`config.mk`:
```
export PLATFORM = ihp-sg13g2
export DESIGN_NAME = spi_flash_ctrl_flat
export DESIGN_NICKNAME = d
export VERILOG_FILES = /design/src/rtl/spi_flash_ctrl_if.sv /design/src/rtl/spi_flash_ctrl.sv /design/src/flat_wrapper.sv
export SDC_FILE = /design/constraint.sdc
export NUM_CORES = 1
export LEC_CHECK = 0
export BUFFER_PORTS_ARGS = -buffer_cell sg13g2_buf_2
export CORE_MARGIN = 25
export CORE_UTILIZATION = 52
export CTS_CLUSTER_DIAMETER = 200
export DETAILED_ROUTE_END_ITERATION = 10
export HOLD_SLACK_MARGIN = 0.08
export PLACE_DENSITY = 0.78
export SYNTH_ARGS = -nofsm -noshare
export SYNTH_HDL_FRONTEND = slang
export SYNTH_SLANG_ARGS = --single-unit
```
`constraint.sdc`:
```
create_clock -name clk -period 1 [get_ports clk]
set_input_delay 0.05 -clock clk [delete_from_list [all_inputs] [get_ports clk]]
set_output_delay 0.05 -clock clk [all_outputs]
set_load 0.005 [all_outputs]
```
`src/rtl/spi_flash_ctrl_if.sv`:
```
// Bus request/response bundle between the core's bus decoder and the flash read controller.
// The requester holds sel/address until ready; ready is a one-cycle completion pulse.
interface spi_flash_ctrl_if;
  logic        sel;
  logic        read_en;
  logic [3:0]  write_mask;
  logic [23:0] address;
  logic [31:0] read_value;
  logic        ready;

  modport master (output sel, read_en, write_mask, address, input read_value, ready);
  modport slave  (input sel, read_en, write_mask, address, output read_value, ready);
endinterface

```
`src/rtl/spi_flash_ctrl.sv`:
```
// Turns each bus read into one SPI mode-0 READ (cmd, 24-bit addr, 32 data bits); ready 1+128*CLK_DIV cycles after accept.
// Writes are acknowledged the next cycle with zero data; no new request is taken until the current one completes.
module spi_flash_ctrl #(
  parameter int unsigned CLK_DIV  = 1,
  parameter logic [7:0]  CMD_READ = 8'h03
) (
  input  logic             clk,
  input  logic             reset,
  spi_flash_ctrl_if.slave  bus,
  output logic             flash_clk,
  output logic             flash_csn,
  output logic             flash_io0_en,
  output logic             flash_io0_out,
  input  logic             flash_io0_in,
  output logic             flash_io1_en,
  output logic             flash_io1_out,
  input  logic             flash_io1_in
);

  localparam int DIV_W = (CLK_DIV > 1) ? $clog2(CLK_DIV) : 1;
  localparam logic [DIV_W-1:0] DIV_LAST = DIV_W'(CLK_DIV - 1);

  typedef enum logic [2:0] {IDLE, SHIFT_OUT, SHIFT_IN, DONE, GAP, WACK} state_t;

  state_t           state;
  logic [DIV_W-1:0] div_cnt;
  logic [5:0]       bit_cnt;
  logic [31:0]      shreg;
  logic             phase_end;
  logic             unused_ok;

  assign phase_end     = (div_cnt == DIV_LAST);
  assign flash_io1_en  = 1'b0;
  assign flash_io1_out = 1'b0;
  assign unused_ok     = &{1'b0, flash_io0_in, bus.address[1:0]};

  always_ff @(posedge clk) begin
    if (reset) begin
      state          <= IDLE;
      div_cnt        <= '0;
      bit_cnt        <= '0;
      shreg          <= '0;
      flash_clk      <= 1'b0;
      flash_csn      <= 1'b1;
      flash_io0_en   <= 1'b0;
      flash_io0_out  <= 1'b0;
      bus.ready      <= 1'b0;
      bus.read_value <= '0;
    end else begin
      bus.ready <= 1'b0;
      case (state)
        IDLE: begin
          div_cnt <= '0;
          bit_cnt <= '0;
          if (bus.sel && bus.write_mask != 4'h0) begin
            state          <= WACK;
            bus.ready      <= 1'b1;
            bus.read_value <= '0;
          end else if (bus.sel && bus.read_en) begin
            state         <= SHIFT_OUT;
            shreg         <= {CMD_READ, bus.address[23:2], 2'b00};
            flash_csn     <= 1'b0;
            flash_io0_en  <= 1'b1;
            flash_io0_out <= CMD_READ[7];
          end
        end

        SHIFT_OUT, SHIFT_IN: begin
          if (!phase_end) begin
            div_cnt <= div_cnt + 1'b1;
          end else begin
            div_cnt <= '0;
            if (!flash_clk) begin
              // Rising edge: the flash has had a full low phase to drive MISO.
              flash_clk <= 1'b1;
              if (state == SHIFT_IN)
                shreg <= {shreg[30:0], flash_io1_in};
            end else begin
              flash_clk <= 1'b0;
              if (bit_cnt != 6'd63)
                bit_cnt <= bit_cnt + 1'b1;
              if (state == SHIFT_OUT) begin
                shreg <= {shreg[30:0], 1'b0};
                if (bit_cnt == 6'd31) begin
                  state         <= SHIFT_IN;
                  flash_io0_en  <= 1'b0;
                  flash_io0_out <= 1'b0;
                end else begin
                  flash_io0_out <= shreg[30];
                end
              end else if (bit_cnt == 6'd63) begin
                // Flash streams the word little-endian, each byte MSB first.
                state          <= DONE;
                flash_csn      <= 1'b1;
                bus.ready      <= 1'b1;
                bus.read_value <= {shreg[7:0], shreg[15:8], shreg[23:16], shreg[31:24]};
              end
            end
          end
        end

        DONE:    state <= GAP;
        GAP:     state <= IDLE;
        WACK:    state <= IDLE;
        default: state <= IDLE;
      endcase
    end
  end

endmodule

```
`src/flat_wrapper.sv`:
```
// flat-port wrapper written by rule: the top's interface ports become plain ports
module spi_flash_ctrl_flat 
#(
  parameter int unsigned CLK_DIV  = 1,
  parameter logic [7:0]  CMD_READ = 8'h03
)
  (clk, reset, flash_clk, flash_csn, flash_io0_en, flash_io0_out, flash_io0_in, flash_io1_en, flash_io1_out, flash_io1_in, bus_sel, bus_read_en, bus_write_mask, bus_address, bus_read_value, bus_ready);
  spi_flash_ctrl_if bus_i ();
  input  logic clk;
  input  logic reset;
  output logic flash_clk;
  output logic flash_csn;
  output logic flash_io0_en;
  output logic flash_io0_out;
  input  logic flash_io0_in;
  output logic flash_io1_en;
  output logic flash_io1_out;
  input  logic flash_io1_in;
  input wire logic [$bits(bus_i.sel)-1:0] bus_sel;
  input wire logic [$bits(bus_i.read_en)-1:0] bus_read_en;
  input wire logic [$bits(bus_i.write_mask)-1:0] bus_write_mask;
  input wire logic [$bits(bus_i.address)-1:0] bus_address;
  output wire logic [$bits(bus_i.read_value)-1:0] bus_read_value;
  output wire logic [$bits(bus_i.ready)-1:0] bus_ready;
  assign bus_i.sel = bus_sel;
  assign bus_i.read_en = bus_read_en;
  assign bus_i.write_mask = bus_write_mask;
  assign bus_i.address = bus_address;
  assign bus_read_value = bus_i.read_value;
  assign bus_ready = bus_i.ready;
  spi_flash_ctrl #(.CLK_DIV(CLK_DIV), .CMD_READ(CMD_READ)) u_core (.clk(clk), .reset(reset), .bus(bus_i), .flash_clk(flash_clk), .flash_csn(flash_csn), .flash_io0_en(flash_io0_en), .flash_io0_out(flash_io0_out), .flash_io0_in(flash_io0_in), .flash_io1_en(flash_io1_en), .flash_io1_out(flash_io1_out), .flash_io1_in(flash_io1_in));
endmodule
```
==> run summary <==
run status = complete, but fails checks
violated checks = fanout limit, setup timing
via density per instance = 6.01
worst hold-check path type = in -> reg
layout cell share with drive strength beyond 1 = 0.310
Setup crit start kind = flip-flop
worst vdd ir = 19700 uV
Floorplan Core Area = 0.0152 mm2
Netlist Area Pre-Place = 0.00824 mm2
flops & latches, synth = 78
tap cell count = 0
area taken by flip-flops and latches = 0.00383 mm2
first-pass GRT wire length = 29500 um
leading cell types by count after synthesis = dfrbpq_1 (78), mux2_1 (44), nor2b_1 (40)
utilization after layout = 0.788
share of Yosys cell area claimed by the top area cell type = 0.464
Horiz. Die Dim = 176 um
post-synthesis sequential area ratio = 0.464
initial standard-cell utilization of the core = 0.544
number of global-route vias before repair = 4458
clock tree from TritonCTS = done
WP data arrival = 1.39 ns
number of H-tree branching levels = 4
Final Instance Area = 0.0119 mm2
post-layout min period = 1.22 ns
overall power = 14.3 mW
clk sink count = 78
synth top area cells = dfrbpq_1 (46%), mux2_1 (9.7%), nor2b_1 (4.4%)
r2r setup slk = -0.22 ns
highest fanout seen on the critical path = 8
area of the multi-input gates = 0.00402 mm2
Port-buffer cells = 67
Tcrit/Tclk final = 1.22
cell count after placement = 679
worst path required time = 1.18 ns
via total after detailed routing = 4618
site row count = 32
diode count = 0
top-level port count = 73
post-synthesis instance total = 482
cell taking the most area after synthesis = dfrbpq_1
area after detailed placement = 0.00987 mm2
number of buffers added by the clock tree synthesis step = 17
WL per Instance = 28.6 um
clock insertion delay at the later pin of the skew report = 0.34 ns
overall overflow remaining after global route = 0
Synth warnings = 1
HPWL reported at the end of detailed placement = 13300 um
# nets final = 789
Max Fclk = 823 MHz
per-instance average area after synthesis = 17.1 um2
final standard cell count with taps included and fillers excluded = 768
aggregate routed wire length = 21900 um
area delta synth->final = 44.9%
depth of the worst register-to-register path = 7
drt first-iter violations = 367
clock edge transition at the registers on the reported setup and hold paths = 0.04 ns
Yosys cell types = 37
CTS root buf = buf_4
number of optimization iterations in the first detailed-route pass = 6
start-to-end type of the worst setup path = reg -> reg
final number of max-transition violations = 0
deepest clock path buffer count = 2
antenna viol nets, final = 0
prevailing post-synth register cell = dfrbpq_1
number of max-fanout violations in the final report = 1
cell with the most instances after synthesis = dfrbpq_1
endpoint class of the critical path = flip-flop
power per standard cell area = 1200 mW/mm2
GRT Total Usage = 0.0832
DRC violations left = 0
relative max-transition margin = 0.900
setup repair after global routing missed its margin = yes
antenna violations before repair = 0
Tightest Pin Transition = 0.250 ns
fin worst setup slack = -0.215 ns
number of fill cells = 535
pin count of the biggest net entering global routing = 17
clk_skew = 0.00668 ns
number of maximum-capacitance violations = 0
Leakage Power = 317 nW
Worst Hold Depth = 5
DIE AREA = 0.0309 mm2
final hold violations = 0
Placer Congestion = 0.513
Setup Viol. Count Final = 77
die height = 176 um
-- metrics by stage --
stage               setup WS (ns)  TNS, ns  hold WS, ns
global route               -0.257   -13.24        0.115
detailed placement         -0.142    -5.52        0.278
CTS                       -0.0827    -3.58       0.0858
finish                     -0.215   -10.21        0.104
floorplan                 -0.0623   -0.742        0.170
global placement           -0.102    -2.89        0.275
-- flip-flops by register name, indices dropped and copies added, names as in the netlist, 3 cells and up --
name                   cells
u_core.shreg              32
u_core.bus.read_value     32
u_core.bit_cnt             6
u_core.state               3
-- worst paths after layout --
| path | start | end |
|---|---|---|
| setup reg to reg | u_core.state[0]$_SDFFE_PP0P_ | u_core.shreg[8]$_SDFFE_PP0P_ |
| hold / removal | bus_sel | u_core.flash_io0_out$_SDFFE_PP0P_ |
| setup / recovery | u_core.state[0]$_SDFFE_PP0P_ | u_core.shreg[8]$_SDFFE_PP0P_ |
| hold reg to reg | u_core.shreg[9]$_SDFFE_PP0P_ | u_core.shreg[9]$_SDFFE_PP0P_ |
-- repair_timing --
| item | in CTS | in global routing |
|---|---|---|
| setup buffers | 21 | 15 |
| resized for setup | 63 | 70 |
| hold endpoints to repair | 28 | 0 |
| pin swaps | 30 | 45 |
| hold buffers | 27 | 0 |
| endpoints found under the setup margin | 76 | 77 |
-- cell type report --
| class | count | area share |
|---|---|---|
| timing repair buffer | 221 | 0.237 |
| sequential | 78 | 0.321 |
| inverter | 34 | 0.0157 |
| tie | 80 | 0.0486 |
| multi-input combinational | 323 | 0.336 |
| clock buffer | 30 | 0.0407 |
| clock inverter | 2 | 0.000912 |
-- logic make-up after synthesis --
family / count (synthesis) / share of synthesized area
multiplexers: 44 / 0.0969
XOR/XNOR: 3 / 0.00529
flip-flops: 78 / 0.464
AND/OR/NAND/NOR: 205 / 0.256
buffers and inverters: 79 / 0.0885
other: 2 / 0.00176
AO/OA/AOI/OAI: 71 / 0.0872
-- metal layers --
| layer | global-route usage | routed length (um) | vias up |
|---|---|---|---|
| Metal5 | 0 | 14 | - |
| Metal1 | - | - | 2193 |
| Metal3 | 0.120 | 8470 | 294 |
| Metal4 | 0.00590 | 2080 | 3 |
| Metal2 | 0.219 | 11400 | 2128 |
-- cells in the final DEF (no fill, tap or decap), types with 11 or more instances in the layout --
| cell type | n |
|---|---|
| and3_1 | 21 |
| nor2_2 | 11 |
| a21oi_2 | 23 |
| nor2b_1 | 40 |
| and2_1 | 21 |
| a21oi_1 | 15 |
| buf_2 | 90 |
| buf_8 | 45 |
| nor4_2 | 16 |
| nor2_1 | 18 |
| tiehi | 78 |
| inv_1 | 35 |
| nor3_2 | 20 |
| mux2_1 | 44 |
| nand4_1 | 12 |
| buf_1 | 75 |
| o21ai_1 | 17 |
| dfrbpq_1 | 73 |
| dlygate4sd3_1 | 27 |
-- report_power, final --
group,internal [mW],switching [mW]
registers,5.05,0.313
clock network,1.36,0.899
logic,3.66,2.98
-- worst max-delay path, stage by stage, from the launching register on --
cell and delay [ns]:
dfrbpq_2 0.24, buf_1 0.09, or2_1 0.13, buf_1 0.08, a21oi_2 0.14, buf_8 0.14
nor4_2 0.05, nor3_1 0.17
No activity file was read; power rests on OpenSTA's default activity.
